[src/rtl/regfile_sequencer.sv]
// Bit-serial ALU sequencer: streams rs1/rs2 through the serial ALU into a buffer, then writes the buffer back to rd.
// Optional REGSEQ_SKIP_EN: skip the WRITE phase when no result will be written.
module regfile_sequencer #(
  parameter int XLEN  = 32,
  parameter int SEL_W = 5
) (
  input  logic                     clk,
  input  logic                     rst,
  input  logic                     start,
  input  logic [SEL_W-1:0]         rs1,
  input  logic [SEL_W-1:0]         rs2,
  input  logic [SEL_W-1:0]         rd,
  input  logic                     wb_en,
  input  logic                     alu_bit,
  output logic [SEL_W-1:0]         regA_select,
  output logic [SEL_W-1:0]         regB_select,
  output logic [$clog2(XLEN)-1:0]  bitPos,
  output logic                     writeEn,
  output logic                     data_in,
  output logic                     bit_first,
  output logic                     bit_last,
  output logic                     busy,
  output logic                     done
);

  localparam int CNT_W = $clog2(XLEN);
  localparam logic [CNT_W-1:0] CNT_LAST = CNT_W'(XLEN - 1);

  localparam logic [1:0] S_IDLE  = 2'd0;
  localparam logic [1:0] S_READ  = 2'd1;
  localparam logic [1:0] S_WRITE = 2'd2;
  localparam logic [1:0] S_DONE  = 2'd3;

  logic [1:0]       state;
  logic [CNT_W-1:0] cnt;
  logic [XLEN-1:0]  buffer;
  logic [SEL_W-1:0] rs1_q;
  logic [SEL_W-1:0] rs2_q;
  logic [SEL_W-1:0] rd_q;
  logic             wb_en_q;
  logic             do_write;

  // x0 is hardwired zero, so it is never a write target
  assign do_write = wb_en_q && (rd_q != '0);

  always_ff @(posedge clk or posedge rst) begin
    if (rst) begin
      state   <= S_IDLE;
      cnt     <= '0;
      buffer  <= '0;
      rs1_q   <= '0;
      rs2_q   <= '0;
      rd_q    <= '0;
      wb_en_q <= 1'b0;
    end else begin
      case (state)
        S_IDLE: begin
          if (start) begin
            rs1_q   <= rs1;
            rs2_q   <= rs2;
            rd_q    <= rd;
            wb_en_q <= wb_en;
            cnt     <= '0;
            state   <= S_READ;
          end
        end
        S_READ: begin
          buffer[cnt] <= alu_bit;
          if (cnt == CNT_LAST) begin
            cnt <= '0;
`ifdef REGSEQ_SKIP_EN
            state <= do_write ? S_WRITE : S_DONE;
`else
            state <= S_WRITE;
`endif
          end else begin
            cnt <= cnt + CNT_W'(1);
          end
        end
        S_WRITE: begin
          if (cnt == CNT_LAST) begin
            cnt   <= '0;
            state <= S_DONE;
          end else begin
            cnt <= cnt + CNT_W'(1);
          end
        end
        S_DONE: begin
          state <= S_IDLE;
        end
        default: begin
          state <= S_IDLE;
        end
      endcase
    end
  end

  // Outputs are decoded from state alone, so an async reset clears them at once
  always_comb begin
    regA_select = '0;
    regB_select = '0;
    writeEn     = 1'b0;
    data_in     = 1'b0;
    bit_first   = 1'b0;
    bit_last    = 1'b0;
    case (state)
      S_READ: begin
        regA_select = rs1_q;
        regB_select = rs2_q;
        bit_first   = (cnt == '0);
        bit_last    = (cnt == CNT_LAST);
      end
      S_WRITE: begin
        regA_select = rd_q;
        data_in     = buffer[cnt];
        writeEn     = do_write;
      end
      default: begin
      end
    endcase
  end

  assign bitPos = cnt;
  assign busy   = (state != S_IDLE);
  assign done   = (state == S_DONE);

endmodule

[config.mk]
export PLATFORM = ihp-sg13g2
export DESIGN_NAME = regfile_sequencer
export DESIGN_NICKNAME = d
export VERILOG_FILES = /design/src/rtl/regfile_sequencer.sv
export SDC_FILE = /design/constraint.sdc
export NUM_CORES = 1
export LEC_CHECK = 0
export BUFFER_PORTS_ARGS = -buffer_cell sg13g2_buf_2
export CAP_MARGIN = 5
export CORE_MARGIN = 35
export CORE_UTILIZATION = 50
export CTS_BUF_LIST = sg13g2_buf_4 sg13g2_buf_8
export CTS_CLUSTER_DIAMETER = 30
export DETAILED_ROUTE_END_ITERATION = 6
export PLACE_DENSITY = 0.75
export SETUP_SLACK_MARGIN = 0.02
export SLEW_MARGIN = 20
export SYNTH_ARGS = -nofsm -noshare
export SYNTH_HDL_FRONTEND = slang
export SYNTH_SLANG_ARGS = --single-unit
[constraint.sdc]
create_clock -name clk -period 1.45 [get_ports clk]
set_clock_uncertainty 0.15 [all_clocks]
set_input_delay 0.29 -clock clk [delete_from_list [all_inputs] [get_ports clk]]
set_output_delay 0.29 -clock clk [all_outputs]
set_load 0.01 [all_outputs]
==> results of run 1 <==
## critical path: stages (launching register included)
cell      delay, ps
dfrbpq_2        200
buf_2           110
mux4_1          240
nor2b_1          80
nor4_2          170
a21oi_2          90
buf_2           100
## layout make-up
| type | count | share of cell area |
|---|---|---|
| multi-input cells | 186 | 0.3745 |
| clock inverters | 7 | 0.006082 |
| repair buffers | 100 | 0.1581 |
| inverters | 9 | 0.008688 |
| clock buffers | 9 | 0.02085 |
| flip-flops and latches | 55 | 0.4318 |
## Yosys cell counts
master | count | share of area
dfrbpq_1 | 55 | 0.52
mux2_1 | 54 | 0.19
nor2_1 | 38 | 0.053
a21oi_1 | 16 | 0.028
buf_1 | 11 | 0.015
inv_1 | 9 | 0.0094
nor2b_1 | 9 | 0.016
and2_1 | 8 | 0.014
nand2_1 | 8 | 0.011
nand2b_1 | 8 | 0.014
and3_1 | 7 | 0.017
a22oi_1 | 6 | 0.013
buf_2 | 5 | 0.0087
o21ai_1 | 5 | 0.0087
mux4_1 | 4 | 0.029
nand2_2 | 4 | 0.0084
nand3_1 | 4 | 0.0070
nor4_1 | 4 | 0.0084
nand3b_1 | 3 | 0.0073
nor2b_2 | 3 | 0.0073
nor3_1 | 3 | 0.0052
a21o_1 | 1 | 0.0024
buf_4 | 1 | 0.0028
buf_8 | 1 | 0.0045
xor2_1 | 1 | 0.0028
## state kept, by name, summed over array words and instances (netlist names)
register  count
buffer       32
bitPos        5
state         2
rs1_q         5
rd_q          5
rs2_q         5
wb_en_q       1
## layer usage
metal   vias up  routed length (microns)
Metal1     1158                        -
Metal2      971                     6092
Metal3       36                     4082
Metal4        0                      145
Metal5        -                        0
## final timing paths
path / from / end / slack (ps) / cells past startpoint
worst max-delay path: bitPos[1]$_DFFE_PP0P_ / data_in / -220 / 6
worst min-delay path: rd[4] / rd_q[4]$_DFFE_PP0P_ / 90 / 2
worst max register to register: state[0]$_DFFE_PP0P_ / buffer[24]$_DFFE_PP0P_ / 140 / 7
worst min register to register: buffer[24]$_DFFE_PP0P_ / buffer[24]$_DFFE_PP0P_ / 170 / 1
max in group asynchronous: rst / buffer[13]$_DFFE_PP0P_ / 660 / 4
min in group asynchronous: rst / rd_q[4]$_DFFE_PP0P_ / 170 / 2
## where the power goes
| group | internal [mW] | switching [mW] |
|---|---|---|
| combinational | 1.48 | 1.10 |
| clock | 0.244 | 0.333 |
| sequential | 3.06 | 0.312 |
| total | 4.78 | 1.75 |
## cell families (layout without fill, tap and decap cells)
kind of cell / after synthesis / count (layout) / synth area share
xor+xnor: 1 / 1 / 0.002792
buf+inv: 27 / 125 / 0.04084
mux: 58 / 58 / 0.2178
simple gates: 99 / 99 / 0.1686
compound gates: 28 / 28 / 0.05162
flops: 55 / 55 / 0.5183
## per-stage QoR
stage | setup TNS [ps] | worst slack [ps] | hold WS (ps) | power [mW] | std cells
after detailed placement | -15.78 | -15.78 | 159.6 | 5.659 | 336
after CTS | -262.7 | -222.7 | 71.32 | 6.390 | 359
final | -224.2 | -224.2 | 85.41 | 6.528 | 366
after floorplan | 0 | 45.21 | 148.1 | 4.895 | 268
after global routing | -576.6 | -294.2 | 55.71 | 6.856 | 366
after global placement | 0 | 32.78 | 159.4 | 5.599 | 336
## timing repair
item | 4_1_cts | 5_1_grt
pin swaps | 3 | 9
gates resized for setup | 25 | 13
endpoints found under the hold margin | 0 | 0
setup buffers | 7 | 7
setup endpoints to repair | 14 | 15
cloned | 0 | 0
==> flow_summary.ini, run 1 <==
[clock_network]
path_clk_slew_ps = 50
clock-sinks = 55
ctsHoldBuffers = 0
cts_buffers = 9
cts_tree = done
clockBufferDepth = 2
root_buffer = buf_4
clk_latency_ps = 240
htreeDepth = 3

[timing]
rsz0062_at_grt = yes
finalSetupViolCount = 1
worst_slew_pin_slew_ps = 224.2
setup_slack_ps = -224.2
fin_crit_sh = 1.155
drv_fanout = 0
slew_headroom = 0.9106
clock.fmax_mhz = 597.3
drv_slew = 0
hold_viol_final = 0
post-route-min-period_ps = 1674

[global_route]
gr-usage-metal2 = 0.1278
grt_pass1_vias = 2361
metal3_usage = 0.07140
grt-busiest-layer = Metal2
use_metal4 = 0
grt_max_degree = 9
antenna_found_initial = 0
grt_use_total = 0.04827
grt.overflow.total = 0
grt_pass1_wl_microns = 15770

[finish]
area_delta_synth_final_pct = 20.52
final_common_cell = mux2_1
antennaDiodeCount = 0
final_cell_area_sq_mm = 0.006265
multiInputGateArea_sq_mm = 0.002346
final_util = 0.6265
drive_gt1_frac = 0.2568
fin_nets = 381
final_cell_mix = mux2_1, buf_2, dfrbpq_1, buf_1, nor2_1
seq_area_sq_mm = 0.002705
fill_cells = 495

[placement]
place_area_sq_mm = 0.005802
dp_hpwl_microns = 7859
io_buffers = 40
place_congestion = 0.4852

[yosys]
ys_types = 25
ys_seq_area_frac = 0.5183
avgSynthCellArea_sq_um = 19.40
synthesis.nets = 288
ys_seq_elements = 55
synth_warnings = 1
synth_area_sq_mm = 0.005198
netlist_instances = 268

[floorplanning]
start_util = 0.5198
tapCellCount = 0
core_area_sq_mm = 0.01000
die_w_microns = 172.0
fp-row-count = 26
ioPinCount = 41
die_area_sq_mm = 0.02957
die_h_microns = 172.0

[outcome]
status = complete, but fails checks
violations = setup timing

[critical_path]
critPathCaptureType = output port
start_kind = flop
critPathKind = reg2out
required_ps = 1010
crit_arrival_ps = 1230
worstPathMaxFanout = 3

[detailed_routing]
drc = 0
first_pass_iters = 4
routedWlPerCell_microns = 28.20
num_vias = 2165
routed_wirelength_microns = 10320
vias_per_cell = 5.915
antenna_left = 0
dr.first_iter.drc_count = 140

[power]
ir_worst_vdd_uv = 7135
p_leak_nw = 274.5
power_density_mw_per_mm2 = 1042

[job]
cap_violations = 0

[worst_hold_path]
hp-class = in2reg
(Power assumes the default switching activity.)
==> run 2: changes to the inputs <==
PLACE_DENSITY = 0.72   (was 0.75)
clock period = 1.8 ns   (was 1.45 ns; I/O delays follow)
==> flow_summary.ini, run 2 (same netlist as run 1, synthesis figures left out) <==
[timing]
worst_slew_pin_slew_ps = 233.2
fin_crit_sh = 0.9619
clock.fmax_mhz = 577.5
finalSetupViolCount = 0
rsz0062_at_grt = yes
slew_headroom = 0.9070
drv_slew = 0
post-route-min-period_ps = 1731
setup_slack_ps = 68.51
hold_ws_ps = 164.3
hold_viol_final = 0
fin_setup_tns_ps = 0
drv_fanout = 0

[detailed_routing]
routed_wirelength_microns = 9847
first_pass_iters = 4
drc = 0
metal4_length_microns = 142
metal3RoutedLength_microns = 4534
routedWlPerCell_microns = 28.30
dr.first_iter.drc_count = 70
vias_per_cell = 6.181
antenna_left = 0
num_vias = 2151
drt-metal2-wl_microns = 5170

[power]
ir_worst_vdd_uv = 6224
power.total_mw = 5.006
swShare = 0.2654
p_leak_nw = 286.4
p_clk_frac = 0.087
power_density_mw_per_mm2 = 835.9
intPower_mw = 3.677
p_comb_frac = 0.370
switchingPower_mw = 1.329
p_seq_frac = 0.543

[placement]
place_congestion = 0.5006
pre_cts_ws_ps = 187.8
place_area_sq_mm = 0.005683
io_buffers = 40
dp_hpwl_microns = 7646

[finish]
final_common_cell = mux2_1
antennaDiodeCount = 0
area_delta_synth_final_pct = 15.22
drive_gt1_frac = 0.2241
largest_register = buffer
final_cell_mix = mux2_1, dfrbpq_1, buf_2, nor2_1, buf_1
final_cell_area_sq_mm = 0.005989
largest_reg_flops = 32
fin_nets = 369

[critical_path]
crit_path_cell_trace = buf_8 > mux2_1 > and3_1 > nor4_2 > mux2_1 > a21oi_2 > buf_2
crit_top_cell = mux2_1
max_stage_delay_ps = 220
worstPathMaxFanout = 7
required_ps = 1290
crit_arrival_ps = 1220
critPathKind = reg2out
start_kind = flop
critPathCaptureType = output port
critPathBufInv = 2
cpMaxStageDelayCell = dfrbpq_2
crit_family = multiplexers

[floorplanning]
core_area_sq_mm = 0.01000
die_h_microns = 172.0
fp-row-count = 26
ioPinCount = 41
die_w_microns = 172.0
start_util = 0.5198
die_area_sq_mm = 0.02957
tapCellCount = 0

[clock_network]
htreeDepth = 3
path_clk_slew_ps = 50
ctsHoldBuffers = 0
cts_tree = done
clk_latency_ps = 230
cts_buffers = 9
root_buffer = buf_4
clockBufferDepth = 2
clock-sinks = 55

[worst_hold_path]
hp-class = in2reg

[global_route]
grt.overflow.total = 0
grt_use_total = 0.04545
grt_pass1_wl_microns = 14830
grt_max_degree = 9
grt_pass1_vias = 2272
antenna_found_initial = 0

[job]
cap_violations = 0

[outcome]
status = complete, no violations
==> run 2: changes by cell type in the layout (fill, tap and decap cells not counted), moves of 2 or more <==
cell / delta
buf_8: -5
buf_4: -3
buf_2: -2
inv_1: -3
inv_2: -3
==> run 2: per-layer routing <==
metal,share of wire,vias to the layer above,global-route usage
Metal1,-,1130,-
Metal2,0.53,996,0.1129
Metal3,0.46,25,0.07307
Metal4,0.014,0,0
Metal5,0,-,0
==> run 2: power by group through the flow <==
stage	Sequential, mW	Clock, mW	Combinational, mW
6_report	2.72	0.435	1.85
3_5_place_dp	2.74	0	1.72
2_1_floorplan	2.63	0	1.29
3_3_place_gp	2.73	0	1.69
5_1_grt	2.76	0.493	2.02
4_1_cts	2.72	0.448	1.78
==> run 2: final timing paths <==
check / from / cells past startpoint / to / slack (ps)
max in group asynchronous: rst / 4 / rs1_q[2]$_DFFE_PP0P_ / 810
worst min-delay path: rd[0] / 2 / rd_q[0]$_DFFE_PP0P_ / 160
worst max-delay path: bitPos[1]$_DFFE_PP0P_ / 7 / data_in / 70
min in group asynchronous: rst / 2 / buffer[10]$_DFFE_PP0P_ / 310
worst min register to register: rs2_q[3]$_DFFE_PP0P_ / 1 / rs2_q[3]$_DFFE_PP0P_ / 170
worst max register to register: state[0]$_DFFE_PP0P_ / 7 / buffer[8]$_DFFE_PP0P_ / 360
==> run 2: what timing repair did <==
action,in CTS,in global routing
pin swaps,0,2
resized for setup,7,12
setup buffers,1,9
endpoints found under the hold margin,0,0
setup endpoints to repair,6,14
==> run 2: worst register-to-register path: cells and delay by family, from the launching register on <==
kind,cells,stage delay (ps)
flops,1,230
mux,1,180
simple gates,4,500
buf+inv,2,280
==> run 2: final cells by class <==
| type | instances | area [sq um] |
|---|---|---|
| multi-input combinational | 186 | 2342 |
| inverter | 9 | 48.99 |
| fill | 514 | 4012 |
| clock inverter | 1 | 5.443 |
| sequential | 55 | 2703 |
| timing repair buffer | 88 | 758.4 |
| clock buffer | 9 | 130.6 |
==> run 2: stage by stage <==
stage          utilization  instances
3_5_place_dp        0.5682        328
6_report            0.5989        348
5_1_grt             0.5989        348
2_1_floorplan            -        268
4_1_cts             0.5862        339
3_3_place_gp        0.5682        328
